The PDK used here is IHP SG13G2 with a modified .lib file: the timing, capacitance and power values were changed, while the .lef, .gds and wire RC files are unchanged. All results below are for the modified .lib, and differ from what the original PDK gives.

==> src/rtl/spi_fifo_pkg.sv <==
// Shared SPI package: default FIFO geometry, a log2 helper for pointer and
// threshold widths, and the push/pop operation encoding used by the FIFO.
`timescale 1ns/1ps
package spi_fifo_pkg;

  // Default entry width and number of entries for the TX and RX FIFOs.
  localparam int SPI_DATA_WIDTH   = 32;
  localparam int SPI_BUFFER_DEPTH = 10;

  // Ceiling log2. Sizes a pointer that must address n entries.
  // Valid for n >= 2.
  function automatic int spi_log2(input int n);
    int r;
    r = 0;
    while ((1 << r) < n) begin
      r = r + 1;
    end
    return r;
  endfunction

  // Width of the register interface's FIFO level thresholds. They compare
  // against an occupancy count, which runs from 0 to the depth inclusive.
  localparam int SPI_THRESH_WIDTH = spi_log2(SPI_BUFFER_DEPTH) + 1;

  // Per-cycle FIFO operation, formed as {push, pop}.
  typedef enum logic [1:0] {
    FIFO_OP_IDLE = 2'b00,
    FIFO_OP_POP  = 2'b01,
    FIFO_OP_PUSH = 2'b10,
    FIFO_OP_BOTH = 2'b11
  } fifo_op_e;

endpackage

==> src/rtl/spi_fifo.sv <==
// Synchronous first-word-fall-through FIFO for the SPI TX and RX data paths.
// The depth can be any value and need not be a power of two, so both pointers
// wrap explicitly at depth-1. The full and empty flags decode only the
// registered count. No combinational path runs from valid_i or ready_i to an
// output.
`timescale 1ns/1ps
module spi_fifo
  import spi_fifo_pkg::*;
#(
  parameter int BUFFER_DEPTH     = SPI_BUFFER_DEPTH,
  parameter int DATA_WIDTH       = SPI_DATA_WIDTH,
  parameter int LOG_BUFFER_DEPTH = spi_log2(BUFFER_DEPTH)
) (
  input  logic                      HCLK,
  input  logic                      HRESET,
  input  logic                      clr_i,
  output logic [LOG_BUFFER_DEPTH:0] elements_o,
  input  logic [DATA_WIDTH-1:0]     data_i,
  input  logic                      valid_i,
  output logic                      ready_o,
  output logic [DATA_WIDTH-1:0]     data_o,
  output logic                      valid_o,
  input  logic                      ready_i
);

  localparam logic [LOG_BUFFER_DEPTH-1:0] LAST_PTR = LOG_BUFFER_DEPTH'(BUFFER_DEPTH - 1);
  localparam logic [LOG_BUFFER_DEPTH:0]   FULL_CNT = (LOG_BUFFER_DEPTH + 1)'(BUFFER_DEPTH);

  logic [DATA_WIDTH-1:0]       mem_q [BUFFER_DEPTH];
  logic [LOG_BUFFER_DEPTH-1:0] wr_ptr_q, wr_ptr_d;
  logic [LOG_BUFFER_DEPTH-1:0] rd_ptr_q, rd_ptr_d;
  logic [LOG_BUFFER_DEPTH:0]   cnt_q, cnt_d;
  logic                        push_w;
  logic                        pop_w;
  fifo_op_e                    op_w;

  // Advance a pointer and wrap at the last real entry, not at the next
  // power of two.
  function automatic logic [LOG_BUFFER_DEPTH-1:0] ptr_inc(input logic [LOG_BUFFER_DEPTH-1:0] p);
    return (p == LAST_PTR) ? '0 : p + 1'b1;
  endfunction

  // Status flags come only from the registered count.
  assign ready_o    = (cnt_q != FULL_CNT);
  assign valid_o    = (cnt_q != '0);
  assign elements_o = cnt_q;
  assign data_o     = mem_q[rd_ptr_q];

  // Gate each request with the registered flag. A full FIFO ignores pushes,
  // even in a pop cycle. An empty FIFO ignores pops and never bypasses data.
  assign push_w = valid_i & ready_o;
  assign pop_w  = ready_i & valid_o;
  assign op_w   = fifo_op_e'({push_w, pop_w});

  // Next-state pointers and count. A flush overrides any concurrent push or pop.
  always_comb begin
    wr_ptr_d = wr_ptr_q;
    rd_ptr_d = rd_ptr_q;
    cnt_d    = cnt_q;
    if (clr_i) begin
      wr_ptr_d = '0;
      rd_ptr_d = '0;
      cnt_d    = '0;
    end else begin
      case (op_w)
        FIFO_OP_PUSH: begin
          wr_ptr_d = ptr_inc(wr_ptr_q);
          cnt_d    = cnt_q + 1'b1;
        end
        FIFO_OP_POP: begin
          rd_ptr_d = ptr_inc(rd_ptr_q);
          cnt_d    = cnt_q - 1'b1;
        end
        FIFO_OP_BOTH: begin
          wr_ptr_d = ptr_inc(wr_ptr_q);
          rd_ptr_d = ptr_inc(rd_ptr_q);
        end
        default: begin
        end
      endcase
    end
  end

  // Pointer and count registers. Reset clears them immediately.
  always_ff @(posedge HCLK or posedge HRESET) begin
    if (HRESET) begin
      wr_ptr_q <= '0;
      rd_ptr_q <= '0;
      cnt_q    <= '0;
    end else begin
      wr_ptr_q <= wr_ptr_d;
      rd_ptr_q <= rd_ptr_d;
      cnt_q    <= cnt_d;
    end
  end

  // Storage entries. Reset clears every entry so that data_o reads zero.
  // A flush moves only the pointers and leaves the contents as they are.
  for (genvar gi = 0; gi < BUFFER_DEPTH; gi++) begin : g_entry
    localparam logic [LOG_BUFFER_DEPTH-1:0] ENTRY_IDX = LOG_BUFFER_DEPTH'(gi);

    // Capture push data when this entry is the write target.
    always_ff @(posedge HCLK or posedge HRESET) begin
      if (HRESET) begin
        mem_q[gi] <= '0;
      end else if (push_w && !clr_i && (wr_ptr_q == ENTRY_IDX)) begin
        mem_q[gi] <= data_i;
      end
    end
  end

endmodule

==> config.mk <==
export PLATFORM = ihp-sg13g2
export DESIGN_NAME = spi_fifo
export DESIGN_NICKNAME = d
export VERILOG_FILES = /design/src/rtl/spi_fifo_pkg.sv /design/src/rtl/spi_fifo.sv
export SDC_FILE = /design/constraint.sdc
export NUM_CORES = 1
export LEC_CHECK = 0
export BUFFER_PORTS_ARGS = -buffer_cell sg13g2_buf_2
export CORE_MARGIN = 22
export CORE_UTILIZATION = 49
export DETAILED_ROUTE_END_ITERATION = 7
export GPL_TIMING_DRIVEN = 0
export LIB_FILES = /design/modified/sg13g2_stdcell_typ_1p20V_25C.lib
export MAX_ROUTING_LAYER = Metal4
export PLACE_DENSITY = 0.71
export SLEW_MARGIN = 10
export SYNTH_ARGS = -nofsm -noshare
export SYNTH_HDL_FRONTEND = slang
export SYNTH_SLANG_ARGS = --single-unit
==> constraint.sdc <==
create_clock -name HCLK -period 8.05 [get_ports HCLK]
set_clock_uncertainty 0.2 [all_clocks]
set_input_delay 0 -clock HCLK [delete_from_list [all_inputs] [get_ports HCLK]]
set_output_delay 0 -clock HCLK [all_outputs]
set_load 0.01 [all_outputs]
==> ihp-sg13g2_excerpts/config.mk <==
# From ihp-sg13g2/config.mk (excerpt)
# A value set with ?= is a default, which the design's own settings replace.
export DONT_USE_CELLS += \
sg13g2_lgcp_1 \
sg13g2_sighold \
sg13g2_slgcp_1 \
sg13g2_dfrbp_2
export IO_PLACER_V ?= Metal2
export IO_PLACER_H ?= Metal3
export MIN_ROUTING_LAYER    ?= Metal2
export MAX_ROUTING_LAYER    ?= Metal5
==> ihp-sg13g2_excerpts/tech.lef <==
# From ihp-sg13g2/lef/sg13g2_tech.lef (excerpt)
LAYER Metal2
  TYPE ROUTING ;
  DIRECTION VERTICAL ;
  PITCH 0.48 ;
  WIDTH 0.20 ;
END Metal2
LAYER Metal3
  TYPE ROUTING ;
  DIRECTION HORIZONTAL ;
  PITCH 0.42 ;
  WIDTH 0.20 ;
END Metal3
LAYER Metal4
  TYPE ROUTING ;
  DIRECTION VERTICAL ;
  PITCH 0.48 ;
  WIDTH 0.20 ;
END Metal4
LAYER Metal5
  TYPE ROUTING ;
  DIRECTION HORIZONTAL ;
  PITCH 0.42 ;
  WIDTH 0.20 ;
END Metal5
# From ihp-sg13g2/lef/sg13g2_stdcell.lef (excerpt)
SITE CoreSite
  CLASS CORE ;
  SIZE 0.48 BY 3.78 ;
END CoreSite
==> ihp-sg13g2_excerpts/setRC.tcl <==
# From ihp-sg13g2/setRC.tcl (excerpt)
# kohm/um and pF/um, for estimates until the routed wires are extracted.
set_layer_rc -layer Metal2 -resistance 2.53519E-03 -capacitance 1.69121E-04
set_layer_rc -layer Metal3 -resistance 1.54329E-03 -capacitance 1.82832E-04
set_layer_rc -layer Metal4 -resistance 6.31424E-04 -capacitance 1.66454E-04
set_layer_rc -layer Metal5 -resistance 6.84051E-04 -capacitance 8.57431E-05
set_wire_rc -signal -resistance 2.07259E-03 -capacitance 1.73072E-04
set_wire_rc -clock -resistance 2.48603E-03 -capacitance 1.44812E-04
==> ihp-sg13g2_excerpts/modified/cells.lib <==
/* Modified .lib (not the original IHP SG13G2 values) */
/* An excerpt, not the whole library; the values are the modified ones that the flow read. It holds,
   for a selection of cell families, the type with the most instances after synthesis of the first
   run. It also covers part of the worst setup path after layout of the first run. Some of that
   path's arcs have their delay table, with only the index points near the path's slews and loads.
   Of an arc's conditions, only those that set its delay on the path are kept. Further tables are
   examples, with their first few index points only. Everything else is left out. */
/* /design/modified/sg13g2_stdcell_typ_1p20V_25C.lib (modified) */
library (sg13g2_stdcell_typ_1p20V_25C) {
  delay_model : table_lookup;
  capacitive_load_unit (1,pf);
  leakage_power_unit : "1pW";
  time_unit : "1ns";
  voltage_unit : "1V";
  nom_voltage : 1.2;
  power_lut_template (POWER_7x7ds1) {
    variable_1 : input_transition_time;
    variable_2 : total_output_net_capacitance;
  }
  lu_table_template (TIMING_DELAY_7x7ds1) {
    variable_1 : input_net_transition;
    variable_2 : total_output_net_capacitance;
  }
  power_lut_template (passive_POWER_7x1ds1) {
    variable_1 : input_transition_time;
  }
  cell (sg13g2_a22oi_1) {
    area : 10.8486;
    cell_leakage_power : 109.703;
    pin (Y) {
      direction : "output";
      function : "!((A1*A2)+(B1*B2))";
      timing () {
        related_pin : "A1";
        timing_sense : negative_unate;
        timing_type : combinational;
        cell_rise (TIMING_DELAY_7x7ds1) {
          index_1 ("0.0186, 0.0966, 0.174");
          index_2 ("0.001, 0.0234");
          values ( \
            "0.0508308, 0.174417", \
            "0.0771063, 0.205725", \
            "0.0927315, 0.231784" \
          );
        }
      }
    }
    pin (A1) {
      direction : "input";
      capacitance : 0.00328983;
    }
    pin (A2) {
      direction : "input";
      capacitance : 0.00328143;
    }
    pin (B1) {
      direction : "input";
      capacitance : 0.00322014;
    }
    pin (B2) {
      direction : "input";
      capacitance : 0.00319631;
    }
  }
  cell (sg13g2_and2_1) {
    area : 9.072;
    cell_leakage_power : 74.3094;
    pin (X) {
      direction : "output";
      function : "(A*B)";
      timing () {
        related_pin : "A";
        timing_sense : positive_unate;
        timing_type : combinational;
        cell_rise (TIMING_DELAY_7x7ds1) {
          index_1 ("0.0186, 0.0966");
          index_2 ("0.001, 0.0234, 0.039");
          values ( \
            "0.0662975, 0.135082, 0.178785", \
            "0.0984872, 0.168245, 0.211872" \
          );
        }
      }
    }
    pin (A) {
      direction : "input";
      capacitance : 0.0033816;
    }
    pin (B) {
      direction : "input";
      capacitance : 0.00337304;
    }
  }
  cell (sg13g2_buf_1) {
    area : 7.2576;
    cell_leakage_power : 54.0553;
    pin (X) {
      direction : "output";
      function : "A";
      timing () {
        related_pin : "A";
        timing_sense : positive_unate;
        timing_type : combinational;
        cell_rise (TIMING_DELAY_7x7ds1) {
          index_1 ("0.0186, 0.0966");
          index_2 ("0.039, 0.0648, 0.108, 0.18, 0.3");
          values ( \
            "0.127113, 0.184655, 0.280775, 0.440974, 0.707735", \
            "0.1543, 0.211752, 0.308019, 0.468141, 0.73516" \
          );
        }
      }
      internal_power () {
        related_pin : "A";
        rise_power (POWER_7x7ds1) {
          index_1 ("0.0186, 0.0966, 0.174");
          index_2 ("0.001, 0.0234");
          values ( \
            "0.00417153, 0.00447083", \
            "0.00397343, 0.00421875", \
            "0.00400116, 0.00418113" \
          );
        }
      }
    }
    pin (A) {
      direction : "input";
      capacitance : 0.00294241;
    }
  }
  cell (sg13g2_buf_2) {
    area : 9.072;
    pin (X) {
      direction : "output";
      function : "A";
      timing () {
        related_pin : "A";
        timing_sense : positive_unate;
        timing_type : combinational;
        cell_rise (TIMING_DELAY_7x7ds1) {
          index_1 ("0.0966, 0.174, 0.3294, 0.6408");
          index_2 ("0.001, 0.0468, 0.078, 0.1296");
          values ( \
            "0.0748067, 0.131778, 0.166752, 0.224273", \
            "0.0941864, 0.152343, 0.18737, 0.244962", \
            "0.122234, 0.183774, 0.21823, 0.275487", \
            "0.16075, 0.230199, 0.264294, 0.320978" \
          );
        }
        cell_fall (TIMING_DELAY_7x7ds1) {
          index_1 ("0.0186, 0.0966, 0.174");
          index_2 ("0.001, 0.0468");
          values ( \
            "0.0488382, 0.0980544", \
            "0.077863, 0.128119", \
            "0.0969456, 0.148726" \
          );
        }
      }
    }
    pin (A) {
      direction : "input";
      capacitance : 0.00340504;
    }
  }
  cell (sg13g2_dfrbpq_1) {
    area : 48.9888;
    cell_leakage_power : 357.361;
    pin (Q) {
      direction : "output";
      function : "IQ";
      timing () {
        related_pin : "CLK";
        timing_sense : non_unate;
        timing_type : rising_edge;
        cell_rise (TIMING_DELAY_7x7ds1) {
          index_1 ("0.0186, 0.0966");
          index_2 ("0.001, 0.0234");
          values ( \
            "0.148496, 0.210478", \
            "0.184189, 0.246717" \
          );
        }
      }
    }
    pin (CLK) {
      direction : "input";
      capacitance : 0.00307434;
      internal_power () {
        rise_power (passive_POWER_7x1ds1) {
          index_1 ("0.0186, 0.0966");
          values ( \
            "0.0104945, 0.0101275" \
          );
        }
      }
    }
    pin (D) {
      direction : "input";
      capacitance : 0.00157578;
    }
    pin (RESET_B) {
      direction : "input";
      capacitance : 0.00564619;
    }
    ff (IQ,IQN) {
      clear : "RESET_B'";
      clocked_on : "CLK";
      next_state : "D";
    }
  }
  cell (sg13g2_inv_1) {
    area : 5.4432;
    cell_leakage_power : 25.2013;
    pin (Y) {
      direction : "output";
      function : "!(A)";
      timing () {
        related_pin : "A";
        timing_sense : negative_unate;
        timing_type : combinational;
        cell_rise (TIMING_DELAY_7x7ds1) {
          index_1 ("0.0186, 0.0966");
          index_2 ("0.001, 0.0234");
          values ( \
            "0.0246776, 0.101876", \
            "0.0478001, 0.152855" \
          );
        }
      }
    }
    pin (A) {
      direction : "input";
      capacitance : 0.00387106;
    }
  }
  cell (sg13g2_mux2_1) {
    area : 18.144;
    cell_leakage_power : 145.34;
    pin (X) {
      direction : "output";
      function : "(!S*A0)+(S*A1)";
      internal_power () {
        related_pin : "S";
        rise_power (POWER_7x7ds1) {
          index_1 ("0.0186, 0.0966, 0.174");
          index_2 ("0.001, 0.0234, 0.039");
          values ( \
            "0.00653527, 0.00680931, 0.00682911", \
            "0.00646951, 0.00672965, 0.00677169", \
            "0.00644705, 0.00665621, 0.00670056" \
          );
        }
      }
    }
    pin (A0) {
      direction : "input";
      capacitance : 0.00308641;
    }
    pin (A1) {
      direction : "input";
      capacitance : 0.00320192;
    }
    pin (S) {
      direction : "input";
      capacitance : 0.00560584;
    }
  }
  cell (sg13g2_mux4_1) {
    area : 38.1024;
    pin (X) {
      direction : "output";
      function : "(A0*(!S0*!S1))+(A1*(S0*!S1))+(A2*(!S0*S1))+(A3*(S0*S1))";
      timing () {
        related_pin : "S0";
        timing_sense : negative_unate;
        timing_type : combinational;
        when : "(A2 * !A3 * S1)";
        cell_fall (TIMING_DELAY_7x7ds1) {
          index_1 ("0.174, 0.3294, 0.6408, 1.263");
          index_2 ("0.001, 0.0234");
          values ( \
            "0.181779, 0.23828", \
            "0.207794, 0.26416", \
            "0.246658, 0.303213", \
            "0.303092, 0.360022" \
          );
        }
      }
    }
    pin (A0) {
      direction : "input";
      capacitance : 0.00308846;
    }
    pin (A1) {
      direction : "input";
      capacitance : 0.00306331;
    }
    pin (A2) {
      direction : "input";
      capacitance : 0.00308697;
    }
    pin (A3) {
      direction : "input";
      capacitance : 0.00315552;
    }
    pin (S0) {
      direction : "input";
      capacitance : 0.00915615;
    }
    pin (S1) {
      direction : "input";
      capacitance : 0.00557004;
    }
  }
  cell (sg13g2_nand3_1) {
    area : 9.072;
    cell_leakage_power : 59.2857;
    pin (Y) {
      direction : "output";
      function : "!(A*B*C)";
      timing () {
        related_pin : "C";
        timing_sense : negative_unate;
        timing_type : combinational;
        cell_rise (TIMING_DELAY_7x7ds1) {
          index_1 ("0.0186, 0.0966, 0.174");
          index_2 ("0.001, 0.0234");
          values ( \
            "0.0247954, 0.0757563", \
            "0.0487853, 0.110278", \
            "0.062631, 0.138406" \
          );
        }
      }
    }
    pin (A) {
      direction : "input";
      capacitance : 0.00414687;
    }
    pin (B) {
      direction : "input";
      capacitance : 0.00433367;
    }
    pin (C) {
      direction : "input";
      capacitance : 0.00429;
    }
  }
  cell (sg13g2_nor2_1) {
    area : 7.2576;
    cell_leakage_power : 63.8511;
    pin (Y) {
      direction : "output";
      function : "!(A+B)";
      timing () {
        related_pin : "A";
        timing_sense : negative_unate;
        timing_type : combinational;
        cell_rise (TIMING_DELAY_7x7ds1) {
          index_1 ("0.0186, 0.0966");
          index_2 ("0.001, 0.0234, 0.039");
          values ( \
            "0.0528544, 0.217875, 0.330997", \
            "0.0826694, 0.25709, 0.370592" \
          );
        }
      }
    }
    pin (A) {
      direction : "input";
      capacitance : 0.00407451;
    }
    pin (B) {
      direction : "input";
      capacitance : 0.00391154;
    }
  }
  cell (sg13g2_o21ai_1) {
    area : 9.072;
    cell_leakage_power : 96.2464;
    pin (Y) {
      direction : "output";
      function : "!((A1+A2)*B1)";
      timing () {
        related_pin : "B1";
        timing_sense : negative_unate;
        timing_type : combinational;
        when : "(!A1 * A2)";
        cell_fall (TIMING_DELAY_7x7ds1) {
          index_1 ("0.0186, 0.0966");
          index_2 ("0.001, 0.0234");
          values ( \
            "0.0280899, 0.115387", \
            "0.0472132, 0.151713" \
          );
        }
      }
    }
    pin (A1) {
      direction : "input";
      capacitance : 0.00418072;
    }
    pin (A2) {
      direction : "input";
      capacitance : 0.00414234;
    }
    pin (B1) {
      direction : "input";
      capacitance : 0.00397994;
    }
  }
  cell (sg13g2_or3_1) {
    area : 12.7008;
    cell_leakage_power : 92.6615;
    pin (X) {
      direction : "output";
      function : "(A+B+C)";
      timing () {
        related_pin : "A";
        timing_sense : positive_unate;
        timing_type : combinational;
        cell_rise (TIMING_DELAY_7x7ds1) {
          index_1 ("0.0186, 0.0966, 0.174");
          index_2 ("0.001, 0.0234, 0.039");
          values ( \
            "0.08586, 0.175822, 0.233956", \
            "0.140238, 0.230724, 0.288806", \
            "0.177208, 0.269147, 0.327177" \
          );
        }
      }
    }
    pin (A) {
      direction : "input";
      capacitance : 0.00399511;
    }
    pin (B) {
      direction : "input";
      capacitance : 0.00389255;
    }
    pin (C) {
      direction : "input";
      capacitance : 0.00370074;
    }
  }
  cell (sg13g2_xnor2_1) {
    area : 14.5152;
    cell_leakage_power : 161.657;
    pin (Y) {
      direction : "output";
      function : "!(A^B)";
      timing () {
        related_pin : "A";
        timing_sense : non_unate;
        timing_type : combinational;
        cell_rise (TIMING_DELAY_7x7ds1) {
          index_1 ("0.0186, 0.0966, 0.174");
          index_2 ("0.001, 0.0234");
          values ( \
            "0.069627, 0.238611", \
            "0.10488, 0.279786", \
            "0.12678, 0.31535" \
          );
        }
      }
    }
    pin (A) {
      direction : "input";
      capacitance : 0.00820781;
    }
    pin (B) {
      direction : "input";
      capacitance : 0.00742893;
    }
  }
}
The following results are with the modified .lib, not the original.
# ---- After elaboration in Yosys (flattened, before gate mapping)
# Index checks and enable logic that the tools add are counted.
dict set report word_totals {
  ff_bits 333
  latchBits 0
  ram_bits 0
  romBits 0
  input_bits 37
  out_inout_bits 39
  word_cells 65
  mem_count 0
}
dict set report op_classes {
  addsub 4
  n_mul 0
  div_mod_pow 0
  n_lt_le_gt_ge 1
  eq_ne 14
  n_shift 0
  muxes 11
  bitwise_logic 3
  reduce_logical 19
}
# operator n
set op_table {}
lappend op_table {{$bmux 32 s4} 1}
lappend op_table {{$mux 32} 2}
lappend op_table {{$mux 4} 6}
lappend op_table {{$eq 4x3->1 const B} 4}
lappend op_table {{$eq 4x4->1 const B} 3}
lappend op_table {{$logic_and 1x1->1} 11}
lappend op_table {{$pmux 5 s2} 1}
lappend op_table {{$add 4x1->4 const B} 2}
lappend op_table {{$eq 4x2->1 const B} 2}
lappend op_table {{$add 5x1->5 const B} 1}
lappend op_table {{$ge 5x5->1 const B} 1}
lappend op_table {{$mux 5} 1}
lappend op_table {{$ne 5x4->1 const B} 1}
lappend op_table {{$not 4->5} 1}
lappend op_table {{$reduce_bool 5->1} 1}
lappend op_table {{$sub 5x1->5 const B} 1}
lappend op_table {{$eq 2x2->1 const B} 2}
lappend op_table {{$eq 4x1->1 const B} 1}
lappend op_table {{$logic_not 4->1} 1}
lappend op_table {{$reduce_bool 2->1} 2}
lappend op_table {{$reduce_or 2->1} 2}
lappend op_table {{$reduce_bool 3->1} 1}
lappend op_table {{$and 1x1->1} 2}
lappend op_table {{$eq 2x1->1 const B} 1}
lappend op_table {{$logic_not 1->1} 1}

# ---- Longest topological paths before layout
# Gate-level depths: netlist of the first run.
dict set report logic_depth {
  word_depth 6
  ltp_mapped 8
  mapped_depth_nobuf 4
}

# ---- Worst setup path after synthesis of the first run
# No wires, ideal clock.
dict set report synth_path {
  path_type {register to register}
  start {register cnt_q[1] (netlist: elements_o[1])}
  end {register rd_ptr_q[1]}
  setup_ps 118
  t_arrival_ps 1112
  required_time_ps 7732
  slack_ps 6619
  stages_incl_launch_ff 6
  path_buffers 1
  synth_period_minus_slack_ps 1431
  path_cell_list {dfrbpq_1 -> buf_16 -> or4_2 -> o21ai_1 -> or3_1 -> a21oi_2}
}
dict set report synth_between {
  elab_chain_cells 5
  elab_cells_between_ends 8
  cone_classes {3 x eq/ne; 2 x bitwise; 3 x reduce/logical}
}
# element line_no
set synth_rtl {}
lappend synth_rtl {{start: declaration} spi_fifo.sv:32} ;# logic [LOG_BUFFER_DEPTH:0] cnt_q, cnt_d;
lappend synth_rtl {{start signal: assignment} spi_fifo.sv:93} ;# cnt_q <= cnt_d;
lappend synth_rtl {{$ne 5x4->1 or $reduce_bool 5->1 (tied branches)} {spi_fifo.sv:44, spi_fifo.sv:45}}
lappend synth_rtl {{$and 1x1->1, on equally long branches} {spi_fifo.sv:51, spi_fifo.sv:52}}
lappend synth_rtl {{$eq 2x1->1 or $eq 2x2->1 (tied branches)} spi_fifo.sv:65} ;# case (op_w)
lappend synth_rtl {{$reduce_or 2->1 (no line) (*)} --}
lappend synth_rtl {{$reduce_bool 2->1 (no line) (*)} --}
lappend synth_rtl {{end signal: assignment} spi_fifo.sv:92} ;# rd_ptr_q <= rd_ptr_d;
lappend synth_rtl {{end: declaration} spi_fifo.sv:31} ;# logic [LOG_BUFFER_DEPTH-1:0] rd_ptr_q, rd_ptr_d;
# Mark *: on every way between the ends. The rest lies on a longest branch, timed or not.
# A chain may end at the register's enable or synchronous reset.

# ---- Final worst setup path of the first run
dict set report layout_path {
  start {register rd_ptr_q[0]}
  end {output port data_o[16]}
}
dict set report layout_between {
  elab_chain_cells 4
}
# element line_no
set layout_rtl {}
lappend layout_rtl {{$not 4->5 (implied by the code)} spi_fifo.sv:47} ;# assign data_o = mem_q[rd_ptr_q];
lappend layout_rtl {{$bmux 32 s4} spi_fifo.sv:47}
lappend layout_rtl {{$mux 32 (implied by the code) (2 in series)} spi_fifo.sv:47}
lappend layout_rtl {{end: declaration} spi_fifo.sv:21} ;# output logic [DATA_WIDTH-1:0] data_o,
# Every way passes these cells. The select of a mux whose other input is x is not followed.

# ---- The excerpt's cells in the synthesized netlist of the first run
# lib_cell n area_um2
set synth_cells_by_type {}
lappend synth_cells_by_type {mux2_1 356 6459.3}
lappend synth_cells_by_type {dfrbpq_1 333 16313.3}
lappend synth_cells_by_type {buf_1 69 500.8}
lappend synth_cells_by_type {mux4_1 64 2438.6}
lappend synth_cells_by_type {o21ai_1 39 353.8}
lappend synth_cells_by_type {nand3_1 36 326.6}
lappend synth_cells_by_type {a22oi_1 34 368.9}
lappend synth_cells_by_type {buf_2 20 181.4}
lappend synth_cells_by_type {nor2_1 13 94.3}
lappend synth_cells_by_type {inv_1 9 49.0}
lappend synth_cells_by_type {or3_1 4 50.8}
lappend synth_cells_by_type {xnor2_1 3 43.5}
lappend synth_cells_by_type {and2_1 2 18.1}
lappend synth_cells_by_type {{other types (21)} 82 1001.5}
lappend synth_cells_by_type {total 1064 28199.9}

# ---- Worst setup path after layout of the first run, arc by arc
# Extracted parasitics: loads include the wires, and delays are computed at the effective capacitance, not at the whole load.
dict set report layout_launch {
  path_type {register to output}
  launch_clock_arrival_ns 0.2661
}
# lib_cell pins edges input_wire_delay_ns in_slew_ns fanout load_pF arc_delay_ns
set layout_arcs {}
lappend layout_arcs {dfrbpq_1 {CLK -> Q} {rise -> rise} 0.0000 0.0214 1 0.0032 0.1558}
lappend layout_arcs {buf_1 {A -> X} {rise -> rise} 0.0000 0.0237 8 0.0537 0.1611}
lappend layout_arcs {buf_2 {A -> X} {rise -> rise} 0.0011 0.1786 3 0.0514 0.1573}
lappend layout_arcs {buf_1 {A -> X} {rise -> rise} 0.0001 0.0897 8 0.1132 0.3155}
lappend layout_arcs {buf_2 {A -> X} {rise -> rise} 0.0025 0.3696 3 0.0400 0.1796}
lappend layout_arcs {buf_1 {A -> X} {rise -> rise} 0.0006 0.0780 8 0.1452 0.3809}
lappend layout_arcs {mux4_1 {S0 -> X} {rise -> fall} 0.0013 0.4727 1 0.0047 0.2350}
lappend layout_arcs {nand3_1 {C -> Y} {fall -> rise} 0.0000 0.0366 1 0.0053 0.0405}
lappend layout_arcs {o21ai_1 {B1 -> Y} {rise -> fall} 0.0000 0.0558 1 0.0192 0.1147}
lappend layout_arcs {buf_2 {A -> X} {fall -> fall} 0.0006 0.1496 1 0.0128 0.1040}
dict set report layout_path_end {
  t_arrival_ns 2.1170
  required_time_ns 7.8500
  slack_ns 5.7330
}

The following results are with the modified .lib, not the original.
==> results.sh, run 1 <==
export IMPL_htreeDepth=3
export IMPL_final_report_hold_violation_count=0
export IMPL_rsz_0062_raised_after_global_routing="no"
export IMPL_ys_types=34
export IMPL_io_pins=76
export IMPL_clockPowerShare_pct=29.9
export IMPL_synthCells=1064
export IMPL_fanout_violations=0
export IMPL_via_density=7.09
export IMPL_antenna_violating_nets_post_route=0
export IMPL_floorplan_die_area_um2=80600
export IMPL_start_kind="flip-flop"
export IMPL_antenna_found_initial=0
export IMPL_first_global_vias=11000
export IMPL_worst_ep_required_time_ns=7.85
export IMPL_final_setup_worst_slack_ns=5.73
export IMPL_placement_setup_worst_slack_ns=5.91
export IMPL_clk_latency_ns=0.27
export IMPL_wire_length_of_the_first_global_routing_pass_um=89200
export IMPL_power_internal_uw=3350
export IMPL_critical_path_class="flip-flop to output port"
export IMPL_seq_area_frac_synth_pct=57.8
export IMPL_yosysWarnings=1
export IMPL_crit_path_end_kind="output port"
export IMPL_globalRouteTotalUtil_pct=13.7
export IMPL_drt_wl_total_um=61000
export IMPL_grt_start_max_net_pins=9
export IMPL_timing_worst_slew_pin_value_ns=0.473
export IMPL_report_final_setup_viol=0
export IMPL_cts_num_sinks=333
export IMPL_power_sequential_fraction_pct=59.9
export IMPL_count_of_nets_after_finishing=1422
export IMPL_yosys_area_top_type="sg13g2_dfrbpq_1"
export IMPL_die_width_um=284
export IMPL_share_comb_of_total_power_pct=10.3
export IMPL_pwr_density_cell_nw_per_um2=127
export IMPL_critical_path_max_stage_delay_ns=0.38
export IMPL_synth_cells_most_frequent="sg13g2_mux2_1, sg13g2_dfrbpq_1, sg13g2_buf_1"
export IMPL_post_synth_instance_area_um2=28200
export IMPL_critPathArrivalTime_ns=2.12
export IMPL_place_detailed_hpwl_um=46000
export IMPL_drc=0
export IMPL_clkTransAtPathRegs_ns=0.02
export IMPL_num_antenna_cells=0
export IMPL_synth_top_cells_by_area="sg13g2_dfrbpq_1, sg13g2_mux2_1, sg13g2_mux4_1"
export IMPL_postCtsSetupRepairBufs=0
export IMPL_grt_remaining_overflow=0
export IMPL_maxCapViolCount=0
export IMPL_tritoncts="done"
export IMPL_num_fill_cells=2683
export IMPL_slew_violations=0
export IMPL_vias=9851
export IMPL_worst_r2r_cell_count=10
export IMPL_cts_buffers_inserted=51
export IMPL_min_delay_path_depth=3
export IMPL_p_switching_uw=856
export IMPL_tapCellCount=0
export IMPL_placementRows=63
export IMPL_cts_root_buf="sg13g2_buf_8"
export IMPL_crit_path_top_delay_cell="sg13g2_buf_1"
export IMPL_drc_marker_count_from_the_first_detailed_route_iteration=505
export IMPL_place_port_buffers=43
export IMPL_wire_per_inst_um=43.9
export IMPL_postSynthAreaPerCell_um2=26.5
export IMPL_gp_congestion=0.617
export IMPL_power_share_switching_pct=20.3
export IMPL_postSynthNetCount=1101
export IMPL_synthMostInstantiatedCell="sg13g2_mux2_1"
export IMPL_finalHoldWorstSlack_ns=0.0267
export IMPL_core_area_um2=57000
export IMPL_synth_top_cell_area_share_pct=57.8
export IMPL_result_of_the_run="finished, final reports clean"
export IMPL_buffer_levels_on_the_longest_clock_path=3
export IMPL_final_seq_area_um2=16300
export IMPL_postSynthRegisterBits=333
export IMPL_max_slew_margin_rel_pct=81.1
export IMPL_final_core_utilization_pct=58.2
export IMPL_fmax_ghz=0.432
export IMPL_multi_input_comb_area_um2=10700
export IMPL_crit_path_max_fanout=8
export IMPL_chipHeight_um=284
export IMPL_worst_ir_drop_vdd_v=0.00270
export IMPL_holdCritPathClass="input port to flip-flop"
export IMPL_area_growth_synth_to_final_pct=17.7
export IMPL_period_share_pct=28.8
export IMPL_final_min_clock_period_ns=2.32
export IMPL_cellLeakagePower_uw=1.08
export IMPL_first_pass_iters=4
export IMPL_drive_gt1_share_pct=11.2
export IMPL_initial_core_util_pct=49.4
export IMPL_critical_path_cell_chain="buf_1 > buf_2 > buf_1 > buf_2 > buf_1 > mux4_1 > nand3_1 > o21ai_1 > buf_2"
export IMPL_yosys_most_used_dff="sg13g2_dfrbpq_1"
[power groups by stage]
| stage | clock network [µW] | logic [µW] | registers [µW] |
|---|---|---|---|
| 6_report | 1260 | 432 | 2520 |
| 5_1_grt | 1310 | 467 | 2540 |
| 4_1_cts | 1260 | 437 | 2520 |
| 3_5_place_dp | 0 | 419 | 2530 |
| 3_3_place_gp | 0 | 393 | 2610 |
| 2_1_floorplan | 0 | 296 | 2560 |
[cell type report]
class,instances,area share [%]
inverter,10,0.169
buffer,117,3.43
multi-input combinational,604,32.2
timing repair buffer,268,7.76
sequential,333,49.2
clock buffer,58,7.27
[worst max-delay path, delay by kind of cell (launching register included)]
family                 cells  cell delay (ns)
DFF                        1             0.16
AOI/OAI and AO/OA          1             0.11
buffers and inverters      6             1.30
muxes                      1             0.23
and+or+nand+nor            1             0.04
[stage by stage]
step / cells / cell area (µm²) / power (µW) / TNS (ns)
finish: 1390 / 33200 / 4210 / 0
CTS: 1390 / 33200 / 4220 / 0
detailed placement: 1271 / 29800 / 2950 / 0
global placement: 1107 / 28600 / 3000 / -719.19
floorplan: 1064 / 28200 / 2860 / 0
global route: 1390 / 33200 / 4320 / 0
[cells by family (layout without fill, tap and decap cells)]
kind of cell | after synthesis | in the layout | synth area share (%)
AO/OA/AOI/OAI | 84 | 84 | 3.00
XOR/XNOR | 4 | 4 | 0.206
buffers and inverters | 127 | 453 | 4.23
flip-flops | 333 | 333 | 57.8
multiplexers | 421 | 421 | 31.6
AND/OR/NAND/NOR | 95 | 95 | 3.09
[layer usage]
metal / vias up / wire length (µm) / GRT usage, %
Metal4: 0 / 1720 / 0.395
Metal2: 4777 / 30700 / 23.1
Metal3: 160 / 28600 / 16.7
Metal5: - / 0 / -
Metal1: 4914 / - / -
[path summary, 6_finish.rpt]
| kind | startpoint | end | slack (ns) |
|---|---|---|---|
| max | rd_ptr_q[0]$_DFFE_PP0P_ | data_o[16] | 5.73 |
| min | data_i[20] | mem_q[52]$_DFFE_PP0P_ | 0.03 |
| max reg2reg | elements_o[1]$_DFFE_PP0P_ | mem_q[150]$_DFFE_PP0P_ | 5.91 |
| min reg2reg | mem_q[107]$_DFFE_PP0P_ | mem_q[107]$_DFFE_PP0P_ | 0.07 |
| max in group asynchronous | HRESET | mem_q[2]$_DFFE_PP0P_ | 6.90 |
| min in group asynchronous | HRESET | mem_q[83]$_DFFE_PP0P_ | 0.10 |
[registers in the layout, indices dropped and copies added (netlist names)]
| name | flops |
|---|---|
| wr_ptr_q | 4 |
| mem_q | 320 |
| elements_o | 5 |
| rd_ptr_q | 4 |
[cell usage in the layout, fill, tap and decap left out, drive strengths merged]
cell / Yosys / final
o21ai: 39 / 39
or2: 2 / 2
xnor2: 3 / 3
mux4: 64 / 64
dlygate4sd3: 0 / 61
a21oi: 8 / 8
mux2: 357 / 357
a22oi: 34 / 34
nand3b: 1 / 1
or4: 2 / 2
nand2: 11 / 11
inv: 10 / 10
nor3: 5 / 5
nand4: 4 / 4
a21o: 2 / 2
and2: 2 / 2
buf: 117 / 382
xor2: 1 / 1
a221oi: 1 / 1
nor2b: 4 / 4
or3: 4 / 4
nor4: 4 / 4
nor2: 13 / 13
nand3: 36 / 36
nand2b: 7 / 7
dfrbpq: 333 / 333
[what timing repair did]
item	4_1_cts	5_1_grt
gates resized for setup	0	0
setup endpoints to repair	0	0
hold buffers	61	0
hold endpoints to repair	329	0
No activity file was read; power rests on OpenSTA's default activity.
==> run 2: changes to the inputs <==
- PLACE_DENSITY: 0.71 -> 0.69
- clock period: 8.05 -> 2.4 ns (I/O delays scaled with it)
The following results are with the modified .lib, not the original.
==> run 2 against run 1 <==
Net effect:
- core utilization is 0.076 points lower
- total power grew to 3.4 times the previous value
- sequential share of layout area rose by 0.065 points
- critical path depth is the same
- combinational power grew to 3.4 times the previous value
- hold slack got worse by 0.0035 ns
- first-iteration DRC count is 6.5% higher
- clock power rose to 3.3 times the previous value
- wire length is 0.57% higher
- die area did not move
- critical path type unchanged
- largest cell class unchanged
==> results.sh, run 2 (synthesized netlist as in run 1, its figures left out) <==
export IMPL_worstHoldStart="data_i[20]"
export IMPL_max_reg_flops=320
export IMPL_power_sequential_fraction_pct=59.9
export IMPL_timing_critical_path_from="rd_ptr_q[0]$_DFFE_PP0P_"
export IMPL_timing_worst_slew_pin_value_ns=0.455
export IMPL_die_width_um=284
export IMPL_wire_length_of_the_first_global_routing_pass_um=89700
export IMPL_drc=0
export IMPL_fanout_violations=0
export IMPL_critPathArrivalTime_ns=2.06
export IMPL_cellLeakagePower_uw=1.07
export IMPL_io_pins=76
export IMPL_clk_latency_ns=0.27
export IMPL_reg2reg_from="elements_o[1]$_DFFE_PP0P_"
export IMPL_antenna_found_initial=0
export IMPL_floorplan_die_area_um2=80600
export IMPL_clkTransAtPathRegs_ns=0.02
export IMPL_place_port_buffers=43
export IMPL_final_setup_worst_slack_ns=0.141
export IMPL_pwr_density_cell_nw_per_um2=426
export IMPL_drive_gt1_share_pct=11.4
export IMPL_crit_path_end_kind="output port"
export IMPL_result_of_the_run="finished, final reports clean"
export IMPL_cts_buffers_inserted=51
export IMPL_gp_congestion=0.609
export IMPL_start_kind="flip-flop"
export IMPL_final_setup_tns_ns=0
export IMPL_power_internal_uw=11300
export IMPL_wire_per_inst_um=44.3
export IMPL_via_density=7.27
export IMPL_crit_path_max_fanout=8
export IMPL_final_min_clock_period_ns=2.26
export IMPL_first_pass_iters=4
export IMPL_vias=10100
export IMPL_final_core_utilization_pct=58.1
export IMPL_drc_marker_count_from_the_first_detailed_route_iteration=538
export IMPL_worst_r2r_cell_count=10
export IMPL_power_share_switching_pct=20.4
export IMPL_drt_wl_total_um=61300
export IMPL_num_fill_cells=2709
export IMPL_place_detailed_hpwl_um=45700
export IMPL_final_seq_area_um2=16300
export IMPL_worst_ep_required_time_ns=2.20
export IMPL_grt_remaining_overflow=0
export IMPL_rsz_0062_raised_after_global_routing="no"
export IMPL_fmax_ghz=0.443
export IMPL_max_slew_margin_rel_pct=81.9
export IMPL_critical_path_class="flip-flop to output port"
export IMPL_buffer_levels_on_the_longest_clock_path=3
export IMPL_period_share_pct=94.1
export IMPL_multi_input_comb_area_um2=10700
export IMPL_tritoncts="done"
export IMPL_report_final_setup_viol=0
export IMPL_core_area_um2=57000
export IMPL_count_of_nets_after_finishing=1416
export IMPL_first_global_vias=11000
export IMPL_maxCapViolCount=0
export IMPL_regMostFlops="mem_q"
export IMPL_placement_setup_worst_slack_ns=0.307
export IMPL_chipHeight_um=284
export IMPL_globalRouteTotalUtil_pct=13.7
export IMPL_initial_core_util_pct=49.4
export IMPL_grt_start_max_net_pins=9
export IMPL_postCtsSetupRepairBufs=0
export IMPL_antenna_violating_nets_post_route=0
export IMPL_cts_num_sinks=333
export IMPL_slew_violations=0
export IMPL_mostFrequentLayoutCell="sg13g2_mux2_1"
export IMPL_most_frequent_cells_in_the_layout="sg13g2_mux2_1, sg13g2_dfrbpq_1, sg13g2_buf_1, sg13g2_buf_2, sg13g2_mux4_1"
export IMPL_final_report_hold_violation_count=0
export IMPL_area_growth_synth_to_final_pct=17.5
export IMPL_placementRows=63
export IMPL_htreeDepth=3
export IMPL_p_switching_uw=2880
export IMPL_min_delay_path_depth=3
export IMPL_worst_ir_drop_vdd_v=0.00858
export IMPL_tapCellCount=0
export IMPL_holdCritPathClass="input port to flip-flop"
export IMPL_clockPowerShare_pct=29.9
export IMPL_share_comb_of_total_power_pct=10.3
export IMPL_num_antenna_cells=0
export IMPL_cts_root_buf="sg13g2_buf_8"
-- run 2: power by group through the flow --
| stage | clock network [µW] | logic, µW | registers [µW] |
|---|---|---|---|
| finish | 4220 | 1450 | 8460 |
| global route | 4410 | 1580 | 8510 |
| CTS | 4210 | 1470 | 8460 |
| detailed placement | 0 | 1410 | 8500 |
| global placement | 0 | 1320 | 8540 |
| floorplan | 0 | 992 | 8430 |
-- run 2: what timing repair did --
action | in CTS | in global routing
gates resized for setup | 0 | 2
hold buffers | 59 | 1
endpoints found under the setup margin | 0 | 11
hold endpoints to repair | 327 | 1
-- run 2: per-layer routing --
layer / wire (µm) / GRT usage, %
Metal5: 0 / -
Metal4: 1400 / 0.214
Metal2: 32100 / 24.3
Metal3: 27900 / 16.1
-- run 2: through the flow --
step                cells  hold slack, ns  area, µm²  total power [µW]
floorplan            1064         -0.0332      28200              9430
global placement     1107          0.0292      28600              9860
detailed placement   1266         -0.0323      29800              9910
CTS                  1383         0.00156      33100             14100
global route         1384         0.00389      33100             14500
finish               1384          0.0233      33100             14100
-- run 2: layout make-up --
cell class / instances / share of cell area, %
inverter: 10 / 0.186
timing repair buffer: 262 / 7.62
multi-input combinational: 604 / 32.3
clock buffer: 58 / 7.28
sequential: 333 / 49.2
buffer: 117 / 3.43
-- run 2: final timing paths --
kind | to | slack, ns
worst min register to register | mem_q[226]$_DFFE_PP0P_ | 0.07
worst min-delay path | mem_q[212]$_DFFE_PP0P_ | 0.02
min in group asynchronous | mem_q[96]$_DFFE_PP0P_ | 0.09
worst max register to register | mem_q[159]$_DFFE_PP0P_ | 0.26
worst max-delay path | data_o[22] | 0.14
max in group asynchronous | mem_q[239]$_DFFE_PP0P_ | 1.19
-- run 2: worst max-delay path: stages (launching register included) --
cell	delay [ns]
sg13g2_dfrbpq_1	0.16
sg13g2_buf_1	0.15
sg13g2_buf_2	0.14
sg13g2_buf_1	0.30
sg13g2_buf_2	0.20
sg13g2_buf_1	0.37
sg13g2_mux4_1	0.25
sg13g2_nand3_1	0.04
sg13g2_o21ai_1	0.08
sg13g2_buf_2	0.09
==> run 3: changes to the inputs <==
- RECOVER_POWER: default -> 100
The following results are with the modified .lib, not the original.
==> run 3 against run 2 <==
Net effect:
- die area is the same
- largest power group unchanged
- worst setup slack got worse by 0.022 ns
- largest cell class unchanged
- highest routed layer unchanged
- hold slack better by 0.0014 ns
==> results.sh, run 3 (synthesized netlist as in run 1, its figures left out) <==
export IMPL_final_min_clock_period_ns=2.28
export IMPL_via_density=7.31
export IMPL_chipHeight_um=284
export IMPL_wire_length_of_the_first_global_routing_pass_um=89700
export IMPL_tapCellCount=0
export IMPL_critPathArrivalTime_ns=2.24
export IMPL_holdCritPathClass="input port to flip-flop"
export IMPL_final_setup_worst_slack_ns=0.120
export IMPL_place_detailed_hpwl_um=45700
export IMPL_placement_setup_worst_slack_ns=0.307
export IMPL_mostFrequentLayoutCell="sg13g2_mux2_1"
export IMPL_first_pass_iters=4
export IMPL_core_area_um2=57000
export IMPL_grt_remaining_overflow=0
export IMPL_crit_path_top_delay_cell="sg13g2_nand2_1"
export IMPL_fmax_ghz=0.439
export IMPL_final_report_hold_violation_count=0
export IMPL_cellLeakagePower_uw=1.08
export IMPL_antenna_violating_nets_post_route=0
export IMPL_num_antenna_cells=0
export IMPL_grt_start_max_net_pins=9
export IMPL_period_share_pct=95.0
export IMPL_crit_path_max_fanout=8
export IMPL_place_port_buffers=43
export IMPL_globalRouteTotalUtil_pct=13.7
export IMPL_critical_path_cell_chain="buf_16 > buf_1 > and2_1 > a21oi_1 > buf_1 > buf_1 > nand2_1 > buf_1 > buf_1 > mux2_1"
export IMPL_worst_ir_drop_vdd_v=0.00855
export IMPL_most_frequent_cells_in_the_layout="sg13g2_mux2_1, sg13g2_dfrbpq_1, sg13g2_buf_1, sg13g2_mux4_1, sg13g2_dlygate4sd3_1"
export IMPL_cts_num_sinks=333
export IMPL_max_reg_flops=320
export IMPL_regMostFlops="mem_q"
export IMPL_placedCellCount=1266
export IMPL_critical_path_class="flip-flop to flip-flop"
export IMPL_vias=10100
export IMPL_drive_gt1_share_pct=6.07
export IMPL_count_of_nets_after_finishing=1416
export IMPL_drt_wl_total_um=61300
export IMPL_placementRows=63
export IMPL_first_global_vias=11000
export IMPL_rsz_0062_raised_after_global_routing="no"
export IMPL_pwr_density_cell_nw_per_um2=428
export IMPL_fanout_violations=0
export IMPL_htreeDepth=3
export IMPL_maxCapViolCount=0
export IMPL_io_pins=76
export IMPL_clkTransAtPathRegs_ns=0.02
export IMPL_gp_congestion=0.609
export IMPL_area_growth_synth_to_final_pct=16.6
export IMPL_timing_critical_path_mode_cell="sg13g2_buf_1"
export IMPL_timing_worst_slew_pin_value_ns=0.452
export IMPL_clk_latency_ns=0.27
export IMPL_result_of_the_run="finished, final reports clean"
export IMPL_die_width_um=284
export IMPL_antenna_found_initial=0
export IMPL_floorplan_die_area_um2=80600
export IMPL_tritoncts="done"
export IMPL_drc_marker_count_from_the_first_detailed_route_iteration=540
export IMPL_cts_buffers_inserted=51
export IMPL_slew_violations=0
export IMPL_report_final_setup_viol=0
export IMPL_worst_ep_required_time_ns=2.36
export IMPL_drc=0
export IMPL_final_cell_count_no_fill=1384
export IMPL_cts_root_buf="sg13g2_buf_8"
export IMPL_buffer_levels_on_the_longest_clock_path=3
export IMPL_crit_path_end_kind="flip-flop"
export IMPL_critical_path_max_stage_delay_ns=0.26
export IMPL_wire_per_inst_um=44.3
export IMPL_start_kind="flip-flop"
export IMPL_max_slew_margin_rel_pct=82.0
export IMPL_initial_core_util_pct=49.4
export IMPL_postCtsSetupRepairBufs=0
-- run 3: where the power goes --
group / internal [µW] / switching [µW]
Combinational: 718 / 704
Sequential: 8170 / 292
Clock: 2340 / 1870
Total: 11200 / 2870
-- run 3: cell type report --
type	instances	area [µm²]
multi-input cells	604	10700
inverters	10	61.7
repair buffers	262	2460
flip-flops and latches	333	16300
plain buffers	117	951
clock buffers	58	2410
fillers	2749	24100
-- run 3: final timing paths --
kind	depth (start not counted)	to	slack [ns]	from
setup / recovery	10	mem_q[122]$_DFFE_PP0P_	0.12	elements_o[1]$_DFFE_PP0P_
hold / removal	3	mem_q[212]$_DFFE_PP0P_	0.02	data_i[20]
setup reg to reg	10	mem_q[122]$_DFFE_PP0P_	0.12	elements_o[1]$_DFFE_PP0P_
hold reg to reg	1	mem_q[226]$_DFFE_PP0P_	0.07	mem_q[226]$_DFFE_PP0P_
max in group asynchronous	7	mem_q[239]$_DFFE_PP0P_	1.16	HRESET
min in group asynchronous	4	mem_q[96]$_DFFE_PP0P_	0.11	HRESET
-- run 3: layer usage --
layer   wire length, µm  share of wire [%]  global-route usage [%]
Metal5                0                  0                       -
Metal4             1450                2.4                   0.214
Metal3            27900                 45                    16.1
Metal2            32000                 52                    24.3
-- run 3: critical path, delay by kind of cell, from the launching register on --
kind,cells,cell delay [ns]
buf+inv,6,0.97
simple gates,2,0.39
mux,1,0.14
compound gates,1,0.25
flops,1,0.20
-- run 3: per-stage QoR --
stage	hold WS, ns	TNS [ns]	total power (µW)	util (%)	area [µm²]
global placement	0.0292	-218.61	9860	50.1	28600
detailed placement	-0.0323	0	9910	52.2	29800
CTS	0.00156	0	14100	58.1	33100
floorplan	-0.0332	0	9430	-	28200
global route	0.00389	0	14500	57.7	32900
finish	0.0247	0	14100	57.7	32900
-- run 3: what timing repair did --
action / in CTS / in global routing
hold endpoints to repair: 327 / 1
endpoints found under the setup margin: 0 / 11
gates resized for setup: 0 / 2
hold buffers: 59 / 1
